**src/rtl/cpu_control_unit_pkg.sv**
```systemverilog
// ============================================================================
// Module  : cpu_ctrl_pkg
// Brief   : Shared types and constants for the accumulator CPU control unit.
// Revision: 1.0 - initial release
// ============================================================================
`default_nettype none

package cpu_ctrl_pkg;

  typedef enum logic [0:0] {
    FETCH = 1'b0,
    EXEC  = 1'b1
  } state_t;

  localparam logic [2:0] OP_LD  = 3'b100;
  localparam logic [2:0] OP_ST  = 3'b101;
  localparam logic [2:0] OP_LDI = 3'b110;
  localparam logic [2:0] OP_JMP = 3'b111;

  localparam int FLAG_Z = 0;
  localparam int FLAG_C = 1;
  localparam int FLAG_S = 2;
  localparam int FLAG_O = 3;

  localparam logic [1:0] SRC_B    = 2'b00;
  localparam logic [1:0] SRC_PL   = 2'b01;
  localparam logic [1:0] SRC_PH   = 2'b10;
  localparam logic [1:0] SRC_ZERO = 2'b11;

  typedef struct packed {
    logic n_oe_mem;
    logic n_we_mem;
    logic n_oe_d_di;
    logic we_ir;
    logic inc_ip;
    logic addr_dp;
    logic p_selector;
    logic n_we_pl;
    logic n_we_ph;
    logic we_a;
    logic we_b;
    logic n_oe_pl_alu;
    logic n_oe_ph_alu;
    logic n_oe_b_alu;
    logic n_oe_a_d;
    logic n_oe_b_d;
    logic n_we_flags;
    logic n_oe_alu_di;
  } ctrl_t;

  localparam ctrl_t CTRL_IDLE = '{
    n_oe_mem:    1'b1,
    n_we_mem:    1'b1,
    n_oe_d_di:   1'b1,
    we_ir:       1'b0,
    inc_ip:      1'b0,
    addr_dp:     1'b0,
    p_selector:  1'b0,
    n_we_pl:     1'b1,
    n_we_ph:     1'b1,
    we_a:        1'b0,
    we_b:        1'b0,
    n_oe_pl_alu: 1'b1,
    n_oe_ph_alu: 1'b1,
    n_oe_b_alu:  1'b1,
    n_oe_a_d:    1'b1,
    n_oe_b_d:    1'b1,
    n_we_flags:  1'b1,
    n_oe_alu_di: 1'b1
  };

endpackage

`default_nettype wire

```
**src/rtl/cpu_control_unit_if.sv**
```systemverilog
// ============================================================================
// Module  : cpu_ctrl_if
// Brief   : IR/flags/ready inputs and datapath enables of the control unit.
// Revision: 1.0 - initial release
// ============================================================================
`default_nettype none

interface cpu_ctrl_if;
  logic [7:0] ir;
  logic [3:0] flags;
  logic       n_mem_rdy;
  logic       n_oe_mem;
  logic       n_we_mem;
  logic       n_oe_d_di;
  logic       we_ir;
  logic       inc_ip;
  logic       addr_dp;
  logic       p_selector;
  logic       n_we_pl;
  logic       n_we_ph;
  logic       we_a;
  logic       we_b;
  logic       n_oe_pl_alu;
  logic       n_oe_ph_alu;
  logic       n_oe_b_alu;
  logic       n_oe_a_d;
  logic       n_oe_b_d;
  logic       n_we_flags;
  logic       n_oe_alu_di;

  modport master (
    input  ir, flags, n_mem_rdy,
    output n_oe_mem, n_we_mem, n_oe_d_di, we_ir, inc_ip, addr_dp, p_selector,
           n_we_pl, n_we_ph, we_a, we_b, n_oe_pl_alu, n_oe_ph_alu, n_oe_b_alu,
           n_oe_a_d, n_oe_b_d, n_we_flags, n_oe_alu_di
  );

  modport slave (
    output ir, flags, n_mem_rdy,
    input  n_oe_mem, n_we_mem, n_oe_d_di, we_ir, inc_ip, addr_dp, p_selector,
           n_we_pl, n_we_ph, we_a, we_b, n_oe_pl_alu, n_oe_ph_alu, n_oe_b_alu,
           n_oe_a_d, n_oe_b_d, n_we_flags, n_oe_alu_di
  );
endinterface

`default_nettype wire

```
**src/rtl/cpu_control_unit_decode.sv**
```systemverilog
// ============================================================================
// Module  : cpu_ctrl_decode
// Brief   : Combinational decode of state, IR, flags and ready into enables.
// Revision: 1.0 - initial release
// ============================================================================
`default_nettype none

module cpu_ctrl_decode
  import cpu_ctrl_pkg::*;
(
  input  wire logic   i_active,
  input  state_t      i_state,
  input  wire logic [7:0] i_ir,
  input  wire logic [3:0] i_flags,
  input  wire logic   i_n_mem_rdy,
  output ctrl_t       o_ctrl,
  output state_t      o_next
);

  logic w_rdy;
  logic w_cond;
  logic w_unused_ir;

  assign w_rdy       = ~i_n_mem_rdy;
  assign w_cond      = i_flags[i_ir[1:0]] ^ i_ir[2];
  // ALU opcode bits are consumed by the ALU, not by the sequencer
  assign w_unused_ir = ^i_ir[4:3];

  always_comb begin
    o_ctrl = CTRL_IDLE;
    o_next = FETCH;
    if (i_active) begin
      if (i_state == FETCH) begin
        o_ctrl.n_oe_mem = 1'b0;
        o_ctrl.we_ir    = w_rdy;
        o_ctrl.inc_ip   = w_rdy;
        o_next          = w_rdy ? EXEC : FETCH;
      end else if (!i_ir[7]) begin
        o_ctrl.n_oe_b_alu  = (i_ir[1:0] != SRC_B);
        o_ctrl.n_oe_pl_alu = (i_ir[1:0] != SRC_PL);
        o_ctrl.n_oe_ph_alu = (i_ir[1:0] != SRC_PH);
        o_ctrl.n_oe_alu_di = 1'b0;
        o_ctrl.we_a        = 1'b1;
        o_ctrl.n_we_flags  = 1'b0;
      end else begin
        case (i_ir[7:5])
          OP_LD: begin
            o_ctrl.addr_dp   = 1'b1;
            o_ctrl.n_oe_mem  = 1'b0;
            o_ctrl.n_oe_d_di = 1'b0;
            o_ctrl.we_a      = w_rdy & ~i_ir[0];
            o_ctrl.we_b      = w_rdy &  i_ir[0];
            o_next           = w_rdy ? FETCH : EXEC;
          end
          OP_ST: begin
            o_ctrl.addr_dp  = 1'b1;
            o_ctrl.n_oe_a_d = i_ir[0];
            o_ctrl.n_oe_b_d = ~i_ir[0];
            o_ctrl.n_we_mem = 1'b0;
            o_next          = w_rdy ? FETCH : EXEC;
          end
          OP_LDI: begin
            o_ctrl.n_oe_mem  = 1'b0;
            o_ctrl.n_oe_d_di = 1'b0;
            o_ctrl.n_we_pl   = ~(w_rdy & ~i_ir[0]);
            o_ctrl.n_we_ph   = ~(w_rdy &  i_ir[0]);
            o_ctrl.inc_ip    = w_rdy;
            o_next           = w_rdy ? FETCH : EXEC;
          end
          default: begin
            o_ctrl.p_selector = w_cond;
          end
        endcase
      end
    end
  end

endmodule

`default_nettype wire

```
**src/rtl/cpu_control_unit.sv**
```systemverilog
// ============================================================================
// Module  : cpu_control_unit
// Brief   : FETCH/EXEC sequencer of the 8-bit accumulator CPU.
// Revision: 1.0 - initial release
// ============================================================================
`default_nettype none

module cpu_control_unit
  import cpu_ctrl_pkg::*;
(
  input  wire logic   clk,
  input  wire logic   n_rst,
  cpu_ctrl_if.master  bus
);

  state_t r_state;
  state_t w_next;
  ctrl_t  w_ctrl;

  always_ff @(posedge clk) begin
    if (!n_rst) begin
      r_state <= FETCH;
    end else begin
      r_state <= w_next;
    end
  end

  // Reset gates the decoder so an interrupted access issues no strobe
  cpu_ctrl_decode u_decode (
    .i_active    (n_rst),
    .i_state     (r_state),
    .i_ir        (bus.ir),
    .i_flags     (bus.flags),
    .i_n_mem_rdy (bus.n_mem_rdy),
    .o_ctrl      (w_ctrl),
    .o_next      (w_next)
  );

  assign bus.n_oe_mem    = w_ctrl.n_oe_mem;
  assign bus.n_we_mem    = w_ctrl.n_we_mem;
  assign bus.n_oe_d_di   = w_ctrl.n_oe_d_di;
  assign bus.we_ir       = w_ctrl.we_ir;
  assign bus.inc_ip      = w_ctrl.inc_ip;
  assign bus.addr_dp     = w_ctrl.addr_dp;
  assign bus.p_selector  = w_ctrl.p_selector;
  assign bus.n_we_pl     = w_ctrl.n_we_pl;
  assign bus.n_we_ph     = w_ctrl.n_we_ph;
  assign bus.we_a        = w_ctrl.we_a;
  assign bus.we_b        = w_ctrl.we_b;
  assign bus.n_oe_pl_alu = w_ctrl.n_oe_pl_alu;
  assign bus.n_oe_ph_alu = w_ctrl.n_oe_ph_alu;
  assign bus.n_oe_b_alu  = w_ctrl.n_oe_b_alu;
  assign bus.n_oe_a_d    = w_ctrl.n_oe_a_d;
  assign bus.n_oe_b_d    = w_ctrl.n_oe_b_d;
  assign bus.n_we_flags  = w_ctrl.n_we_flags;
  assign bus.n_oe_alu_di = w_ctrl.n_oe_alu_di;

endmodule

`default_nettype wire

```
**src/flat_wrapper.sv**
```systemverilog
// flat-port wrapper written by rule: the top's interface ports become plain ports
module cpu_control_unit_flat import cpu_ctrl_pkg::*;
  (clk, n_rst, bus_ir, bus_flags, bus_n_mem_rdy, bus_n_oe_mem, bus_n_we_mem, bus_n_oe_d_di, bus_we_ir, bus_inc_ip, bus_addr_dp, bus_p_selector, bus_n_we_pl, bus_n_we_ph, bus_we_a, bus_we_b, bus_n_oe_pl_alu, bus_n_oe_ph_alu, bus_n_oe_b_alu, bus_n_oe_a_d, bus_n_oe_b_d, bus_n_we_flags, bus_n_oe_alu_di);
  cpu_ctrl_if bus_i ();
  input  wire logic clk;
  input  wire logic n_rst;
  input wire logic [$bits(bus_i.ir)-1:0] bus_ir;
  input wire logic [$bits(bus_i.flags)-1:0] bus_flags;
  input wire logic [$bits(bus_i.n_mem_rdy)-1:0] bus_n_mem_rdy;
  output wire logic [$bits(bus_i.n_oe_mem)-1:0] bus_n_oe_mem;
  output wire logic [$bits(bus_i.n_we_mem)-1:0] bus_n_we_mem;
  output wire logic [$bits(bus_i.n_oe_d_di)-1:0] bus_n_oe_d_di;
  output wire logic [$bits(bus_i.we_ir)-1:0] bus_we_ir;
  output wire logic [$bits(bus_i.inc_ip)-1:0] bus_inc_ip;
  output wire logic [$bits(bus_i.addr_dp)-1:0] bus_addr_dp;
  output wire logic [$bits(bus_i.p_selector)-1:0] bus_p_selector;
  output wire logic [$bits(bus_i.n_we_pl)-1:0] bus_n_we_pl;
  output wire logic [$bits(bus_i.n_we_ph)-1:0] bus_n_we_ph;
  output wire logic [$bits(bus_i.we_a)-1:0] bus_we_a;
  output wire logic [$bits(bus_i.we_b)-1:0] bus_we_b;
  output wire logic [$bits(bus_i.n_oe_pl_alu)-1:0] bus_n_oe_pl_alu;
  output wire logic [$bits(bus_i.n_oe_ph_alu)-1:0] bus_n_oe_ph_alu;
  output wire logic [$bits(bus_i.n_oe_b_alu)-1:0] bus_n_oe_b_alu;
  output wire logic [$bits(bus_i.n_oe_a_d)-1:0] bus_n_oe_a_d;
  output wire logic [$bits(bus_i.n_oe_b_d)-1:0] bus_n_oe_b_d;
  output wire logic [$bits(bus_i.n_we_flags)-1:0] bus_n_we_flags;
  output wire logic [$bits(bus_i.n_oe_alu_di)-1:0] bus_n_oe_alu_di;
  assign bus_i.ir = bus_ir;
  assign bus_i.flags = bus_flags;
  assign bus_i.n_mem_rdy = bus_n_mem_rdy;
  assign bus_n_oe_mem = bus_i.n_oe_mem;
  assign bus_n_we_mem = bus_i.n_we_mem;
  assign bus_n_oe_d_di = bus_i.n_oe_d_di;
  assign bus_we_ir = bus_i.we_ir;
  assign bus_inc_ip = bus_i.inc_ip;
  assign bus_addr_dp = bus_i.addr_dp;
  assign bus_p_selector = bus_i.p_selector;
  assign bus_n_we_pl = bus_i.n_we_pl;
  assign bus_n_we_ph = bus_i.n_we_ph;
  assign bus_we_a = bus_i.we_a;
  assign bus_we_b = bus_i.we_b;
  assign bus_n_oe_pl_alu = bus_i.n_oe_pl_alu;
  assign bus_n_oe_ph_alu = bus_i.n_oe_ph_alu;
  assign bus_n_oe_b_alu = bus_i.n_oe_b_alu;
  assign bus_n_oe_a_d = bus_i.n_oe_a_d;
  assign bus_n_oe_b_d = bus_i.n_oe_b_d;
  assign bus_n_we_flags = bus_i.n_we_flags;
  assign bus_n_oe_alu_di = bus_i.n_oe_alu_di;
  cpu_control_unit u_core (.clk(clk), .n_rst(n_rst), .bus(bus_i));
endmodule
```
**config.mk**
```make
export PLATFORM = asap7
export DESIGN_NAME = cpu_control_unit_flat
export DESIGN_NICKNAME = d
export VERILOG_FILES = /design/src/rtl/cpu_control_unit_pkg.sv /design/src/rtl/cpu_control_unit_if.sv /design/src/rtl/cpu_control_unit_decode.sv /design/src/rtl/cpu_control_unit.sv /design/src/flat_wrapper.sv
export SDC_FILE = /design/constraint.sdc
export NUM_CORES = 1
export LEC_CHECK = 0
export BUFFER_PORTS_ARGS = -buffer_cell BUFx2_ASAP7_75t_R
export CAP_MARGIN = 20
export CORE_AREA = 1 1 5.1 5.3
export CORNER = TC
export CTS_CLUSTER_DIAMETER = 5
export DETAILED_ROUTE_END_ITERATION = 10
export DIE_AREA = 0 0 6.1 6.3
export GPL_TIMING_DRIVEN = 0
export PLACE_DENSITY_LB_ADDON = 0.3
export SYNTH_ARGS = -nofsm -noshare
export SYNTH_HDL_FRONTEND = slang
export SYNTH_HIERARCHICAL = 1
export SYNTH_MINIMUM_KEEP_SIZE = 0
export SYNTH_SLANG_ARGS = --single-unit
```
**constraint.sdc**
```tcl
# times in ps, capacitances in fF
create_clock -name clk -period 350 [get_ports clk]
set_input_delay 0 -clock clk [delete_from_list [all_inputs] [get_ports clk]]
set_output_delay 0 -clock clk [all_outputs]
set_load 2 [all_outputs]
```
==> impl_metrics.toml, run 1 <==
[global_route]
first_global_vias = 502
grt_max_degree = 9
grt_pass1_wl_um = 192
gr-total-overflow = 0
grtUsageTotal_pct = 3.63

[power_and_ir_drop]
p_leak_nw = 7.25
p_per_area_mw_per_mm2 = 2090
ir_worst_vdd_mv = 0.621

[floorplanning]
num_rows = 15
core_area_um2 = 16.4
ioPinCount = 33
die_area_um2 = 38.4
die_height_um = 6.30
fp.dieW_um = 6.10
initial_core_util_pct = 28.4

[detailed_routing]
routed_via_density = 4.60
vias = 497
antenna_left = 0
drc = 0
totalWireLength_um = 116
post_drt_wl_per_cell_um = 1.07
first_pass_iters = 2
first_iter_violations = 4

[min_path]
worstHoldPathType = "primary input to register"
hp-start = "n_rst"

[logic_synthesis]
synthCells = 48
yosys.area.top_type = "OR3x1"
synth_comb_area_leader = "simple AND/OR/NAND/NOR gates"
ys_seq_area_share_pct = 6.27
yosys.area_share.simple_pct = 54.9
synth-xor-area-share_pct = 0
synth_nets = 63
ys_seq_elements = 1
synth_top_area_share_pct = 9.40
synth_compound_area_share_pct = 20.4
synth_area_leaders = "OR3x1 (9.4%), INVx1 (8.5%), NAND2x1 (7.5%)"
avgSynthCellArea_um2 = 0.0969
synthAdderAreaFrac_pct = 0
ys_warn_count = 34
ys_types = 23
synth_area_um2 = 4.65

[clock_tree]
postCtsSetupRepairBufs = 0
ctsResizeCount = 0
clock_latency_ps = 0.03
postCtsHoldBufs = 0
path_clk_slew_ps = 0.1

[sta]
hold_ws_ps = 25.1
maxSlewHeadroom_pct = 81.1
slew_viol_final = 0
worst_pin_slew_ps = 60.4
layout_worst_path_cycle_share_pct = 56.8
setup_viol = 0
skew_ps = 0
period_minus_slack_ps = 199
hold_viol_final = 0
rsz0062_at_grt = "no"
tns_ps = 0
fmax_mhz = 5030

[layout]
largest_reg_flops = 1
post-route-util_pct = 47.0
drive_above_1_share_pct = 56.4
max_flop_register = "u_core/r_state"
n_antenna_cell = 0
reg.largest.list = "u_core/r_state (1)"
nFillCells = 104
nets = 95
area_growth_pct = 65.8

[setup_path]
worstPathMaxFanout = 6
crit_required_ps = 350
start_kind = "register"
crit_type = "register to primary output"
crit_end = "bus_n_oe_a_d"
crit_slowest_cell = "DFFHQNx1"
crit_path_cell_trace = "INVx1, NAND3x2, OR3x1, BUFx3, OR2x2, BUFx2"
r2r_slack_ps = 179
critPathCaptureType = "primary output"
ff2ff_path_depth = 4
slowest_delay_ps = 44
reg2reg_from = "u_core/r_state"
r2r-end = "u_core/r_state"
cp-startpoint = "u_core/r_state"
arrival_ps = 199

[place]
dpl.hpwl_um = 108
portBuffers = 30
gp_congestion = 0.476

[job]
cap_violations = 0

[run_status]
status = "complete, no violations"
==> final cells by class <==
cell class | instances | area [µm²] | area share [%]
timing repair buffer | 30 | 2.19 | 28.4
multi-input combinational | 33 | 3.50 | 45.4
inverter | 10 | 0.467 | 6.05
tap | 30 | 0.875 | 11.3
sequential | 1 | 0.292 | 3.78
buffer | 4 | 0.394 | 5.10
==> routing by layer <==
layer | routed length [µm] | global-route usage [%] | vias to the layer above
M7 | 0 | 0 | -
M3 | 45 | 6.59 | 31
M4 | 26 | 3.67 | 9
M2 | 39 | 7.33 | 237
M6 | 0 | 0 | 0
M5 | 4 | 0.435 | 0
M1 | - | - | 220
==> cell usage after synthesis (all sizes together) <==
master  count
BUF         4
NOR2        3
OR3         5
OA211       2
OR5         2
AOI21       1
NAND2       4
OR4         1
DFFHQN      1
AND2        2
NAND3       1
AO21        1
AND3        2
AND4        2
OAI21       2
OA21        1
INV        10
OR2         3
AOI211      1
==> metrics by stage <==
stage                     setup WS [ps]  area [µm²]  power (W)  cells
after global routing                142        7.71  0.0000168    108
after global placement              152        7.71  0.0000162    108
after detailed placement            150        7.71  0.0000163    108
after CTS                           150        7.71  0.0000163    108
final                               151        7.71  0.0000162    108
after floorplan                     174        4.65  0.0000104     48
==> cells in the final DEF (no fill, tap or decap) <==
cell type	instances
AND2x2	1
AND2x4	1
AND3x1	2
AND4x1	2
AO21x1	1
AOI211x1	1
AOI21x1	1
BUFx2	31
BUFx3	2
BUFx6f	1
DFFHQNx1	1
INVx1	9
INVx3	1
NAND2x1	4
NAND3x2	1
NOR2x1	3
OA211x2	2
OA21x2	1
OAI21x1	2
OR2x2	3
OR3x1	5
OR4x1	1
OR5x1	2
==> cells by family (layout without fill, tap and decap cells) <==
family                 Yosys count  in the layout
AND/OR/NAND/NOR                 25             25
buffers and inverters           14             44
AO/OA/AOI/OAI                    8              8
flip-flops                       1              1
==> report_power, final <==
group | internal, W | switching (W) | total [W] | leakage (nW)
clock | 0 | 0 | 0 | 0
combinational | 0.00000572 | 0.00000673 | 0.0000125 | 7.03
sequential | 0.00000365 | 0.0000000402 | 0.00000369 | 0.224
total | 0.00000938 | 0.00000677 | 0.0000162 | 7.25
==> worst min path at each step <==
stage	endpoint	cells past startpoint	slack, ps
after floorplan	u_core/r_state	1	5
after global placement	u_core/r_state	2	25
after detailed placement	u_core/r_state	2	25
after CTS	u_core/r_state	2	25
after global routing	u_core/r_state	2	26
final	u_core/r_state	2	25
==> worst max-delay path: cells and delay by family (launching register included) <==
family                 cells  cell delay, ps
DFF                        1              44
buffers and inverters      3              74
and+or+nand+nor            3              79
Note: power is estimated with default switching activity, not from simulation.
==> run 2: changes to the inputs <==
clock period = 189 ps   (was 350 ps; I/O delays follow)
==> run 2 against run 1 <==
Net effect: clock skew stayed put; sequential share of layout area is 0.20 points lower; sequential power is 87% higher; largest power group unchanged.
==> impl_metrics.toml, run 2 (synthesized netlist as in run 1, its figures left out) <==
[layout]
final_area_um2 = 8.14
n_antenna_cell = 0
reg.largest.list = "u_core/r_state (1)"
nets = 99
largest_reg_flops = 1
final_cell_mix = "BUFx2 (31), INVx1 (8), BUFx3 (6), OR3x1 (5)"
area_growth_pct = 74.9
final_common_cell = "BUFx2"
max_flop_register = "u_core/r_state"
drive_above_1_share_pct = 61.0

[sta]
hold_viol_final = 0
skew_ps = 0
tns_ps = 0
maxSlewHeadroom_pct = 88.8
fmax_mhz = 5480
worst_pin_slew_ps = 35.9
slew_viol_final = 0
layout_setup_ws_ps = 6.49
period_minus_slack_ps = 183
setup_viol = 0
hold_ws_ps = 25.1
layout_worst_path_cycle_share_pct = 96.6

[detailed_routing]
routed_via_density = 4.54
antenna_left = 0
first_iter_violations = 5
vias = 509
post_drt_wl_per_cell_um = 1.04
first_pass_iters = 2
totalWireLength_um = 117
drc = 0

[global_route]
gr-total-overflow = 0
grt_max_degree = 9
first_global_vias = 502
grt_pass1_wl_um = 192
grtUsageTotal_pct = 3.63

[clock_tree]
postCtsHoldBufs = 0
path_clk_slew_ps = 0.1
clock_latency_ps = 0.03

[floorplanning]
num_rows = 15
core_area_um2 = 16.4
die_height_um = 6.30
initial_core_util_pct = 28.4
fp.dieW_um = 6.10
die_area_um2 = 38.4
ioPinCount = 33

[setup_path]
crit_required_ps = 189
arrival_ps = 183
start_kind = "register"
critPathCaptureType = "primary output"
worstPathMaxFanout = 5
crit_type = "register to primary output"

[place]
placed_area_um2 = 7.71
gp_congestion = 0.476
pre_cts_slack_ps = -10.9
portBuffers = 30
dpl.hpwl_um = 108

[run_status]
status = "complete, no violations"

[job]
cap_violations = 0

[power_and_ir_drop]
p_leak_nw = 8.11
p_per_area_mw_per_mm2 = 3830
ir_worst_vdd_mv = 1.16
total_power_w = 0.0000311

[min_path]
worstHoldPathType = "primary input to register"
run 2: cell count changes in the layout (fill, tap and decap cells not counted):
cell and delta:
BUFx3 +4, INVx1 -1, INVx2 +1, NAND2x1 -1, NAND2x2 +1
run 2: power breakdown:
group	total [W]	switching (W)	internal, W
Combinational	0.0000242	0.0000129	0.0000114
Sequential	0.00000690	0.000000134	0.00000677
Clock	0	0	0
run 2: final timing paths:
path,from,to,slack (ps),depth (start not counted)
max,u_core/r_state,bus_n_oe_a_d,6,6
min reg2reg,u_core/r_state,u_core/r_state,114,4
min,n_rst,u_core/r_state,25,2
max reg2reg,u_core/r_state,u_core/r_state,28,4
run 2: timing repair:
item,in CTS,in global routing
pin swaps,0,2
cloned,0,0
setup buffers,0,4
setup endpoints to repair,5,5
gates resized for setup,1,1
run 2: per-stage QoR:
step	util (%)	std cells
6_report	49.6	112
2_1_floorplan	-	48
3_5_place_dp	47.0	108
3_3_place_gp	47.0	108
4_1_cts	47.1	108
5_1_grt	49.6	112
run 2: worst max-delay path, cell delays in order (launching register included):
cell	delay [ps]
DFFHQNx1	48
INVx2	24
NAND3x2	17
OR3x1	29
BUFx3	20
OR2x2	22
BUFx2	21
run 2: layer usage:
metal | global-route usage [%] | wire length, µm
M6 | 0 | 0
M4 | 3.67 | 26
M3 | 6.59 | 45
M5 | 0.435 | 4
M2 | 7.33 | 40
M7 | 0 | 0
run 2: layout make-up:
| cell class | instances | area, µm² |
|---|---|---|
| Multi-Input combinational cell | 33 | 3.56 |
| Tap cell | 30 | 0.875 |
| Sequential cell | 1 | 0.292 |
| Fill cell | 106 | 8.27 |
| Buffer | 4 | 0.394 |
| Timing Repair Buffer | 34 | 2.54 |
| Inverter | 10 | 0.481 |
==> run 3: changes to the inputs <==
RECOVER_POWER = 100   (was not set)
clock period = 200 ps   (was 189 ps; I/O delays follow)
==> run 3 against run 2 <==
Net effect: highest routed layer unchanged; first-iteration DRC count decreased by 20%; combinational power decreased by 11%; cell area decreased by 5.7%; core utilization down 2.8 points; critical path type unchanged; largest cell class unchanged; worst setup slack better by 4.7 ps; die area stayed put; critical path depth did not move; sequential power down 5.5%; critical endpoint unchanged; wire length shrank 0.85%; global-route usage stayed put; via count is 1.8% lower.
==> impl_metrics.toml, run 3 (synthesized netlist as in run 1, its figures left out) <==
[layout]
largest_reg_flops = 1
max_flop_register = "u_core/r_state"
area_growth_pct = 64.9
nFillCells = 105
n_antenna_cell = 0
final_cell_mix = "BUFx2 (33), INVx1 (9), OR3x1 (5), NAND2x1 (4)"
nets = 95
final_area_um2 = 7.67
final_common_cell = "BUFx2"
drive_above_1_share_pct = 56.4
reg.largest.list = "u_core/r_state (1)"

[setup_path]
critPathCaptureType = "primary output"
slowest_delay_ps = 48
crit_path_cell_trace = "INVx2, NAND3x2, OR3x1, BUFx2, OR2x2, BUFx2"
arrival_ps = 189
crit_slowest_cell = "DFFHQNx1"
critPathTopFamily = "simple AND/OR/NAND/NOR gates"
worst-path-stages = 6
start_kind = "register"
cp_common_cell = "BUFx2"
crit_required_ps = 200
ff2ff_path_depth = 4
crit_type = "register to primary output"
worstPathMaxFanout = 6
crit_buf_inv = 3

[detailed_routing]
first_iter_violations = 4
antenna_left = 0
routed_via_density = 4.63
post_drt_wl_per_cell_um = 1.07
totalWireLength_um = 116
drc = 0
vias = 500
first_pass_iters = 2

[floorplanning]
initial_core_util_pct = 28.4
core_area_um2 = 16.4
ioPinCount = 33
die_area_um2 = 38.4
fp.dieW_um = 6.10
die_height_um = 6.30
num_rows = 15

[power_and_ir_drop]
p_per_area_mw_per_mm2 = 3660
p_leak_nw = 7.10
clockPowerShare_pct = 0
switching_share_pct = 41.9
seq_power_share_pct = 23.2
p_sw_w = 0.0000118
internal_power_w = 0.0000163
ir_worst_vdd_mv = 1.09
power_frac_comb_pct = 76.8

[sta]
hold_viol_final = 0
maxSlewHeadroom_pct = 88.9
tns_ps = 0
layout_worst_path_cycle_share_pct = 94.4
slew_viol_final = 0
rsz0062_at_grt = "no"
fmax_mhz = 5300
worst_pin_slew_ps = 35.6
period_minus_slack_ps = 189
setup_viol = 0
skew_ps = 0

[min_path]
worstHoldPathType = "primary input to register"
hold_path_depth = 2

[place]
dpl.hpwl_um = 108
placed_area_um2 = 7.71
gp_congestion = 0.476
portBuffers = 30

[run_status]
status = "complete, no violations"

[job]
cap_violations = 0

[clock_tree]
clock_latency_ps = 0.03
postCtsHoldBufs = 0
path_clk_slew_ps = 0.1
ctsResizeCount = 0
postCtsSetupRepairBufs = 0

[global_route]
grtUsageTotal_pct = 3.63
grt_max_degree = 9
gr-total-overflow = 0
first_global_vias = 502
grt_pass1_wl_um = 192
[run 3: final timing paths]
kind | end | start | slack, ps
max | bus_n_oe_a_d | u_core/r_state | 11
min | u_core/r_state | n_rst | 25
max reg2reg | u_core/r_state | u_core/r_state | 41
min reg2reg | u_core/r_state | u_core/r_state | 108
[run 3: area by class of cell]
| type | instances | area (µm²) | area share, % |
|---|---|---|---|
| multi-input combinational | 33 | 3.50 | 45.6 |
| timing repair buffer | 30 | 2.19 | 28.5 |
| tap | 30 | 0.875 | 11.4 |
| inverter | 10 | 0.452 | 5.89 |
| buffer | 4 | 0.365 | 4.75 |
| sequential | 1 | 0.292 | 3.80 |
[run 3: power by group through the flow]
stage               sequential [W]  combinational (W)  clock, W
floorplan               0.00000646          0.0000118         0
global placement        0.00000647          0.0000218         0
detailed placement      0.00000647          0.0000220         0
CTS                     0.00000647          0.0000220         0
global route            0.00000654          0.0000226         0
finish                  0.00000652          0.0000216         0
[run 3: worst register-to-register path, stage by stage, from the launching register on]
cell and delay, ps:
DFFHQNx1 48, INVx2 23, AND4x1 34, OA21x2 23
AND2x4 18
[run 3: through the flow]
step                hold WS (ps)  worst slack (ps)  total power (W)  util (%)  std cells
floorplan                   4.74              23.8        0.0000183         -         48
global placement            24.9              1.83        0.0000283      47.0        108
detailed placement          25.2             0.133        0.0000285      47.0        108
CTS                         25.2            0.0391        0.0000285      47.0        108
global route                26.1              2.81        0.0000292      46.8        108
finish                      25.1              11.2        0.0000281      46.8        108
[run 3: layer usage]
layer | global-route usage [%] | wire [µm] | vias to the layer above
M1 | - | - | 220
M2 | 7.33 | 39 | 240
M6 | 0 | 0 | 0
M5 | 0.435 | 4 | 0
M3 | 6.59 | 46 | 31
M4 | 3.67 | 26 | 9
M7 | 0 | 0 | -
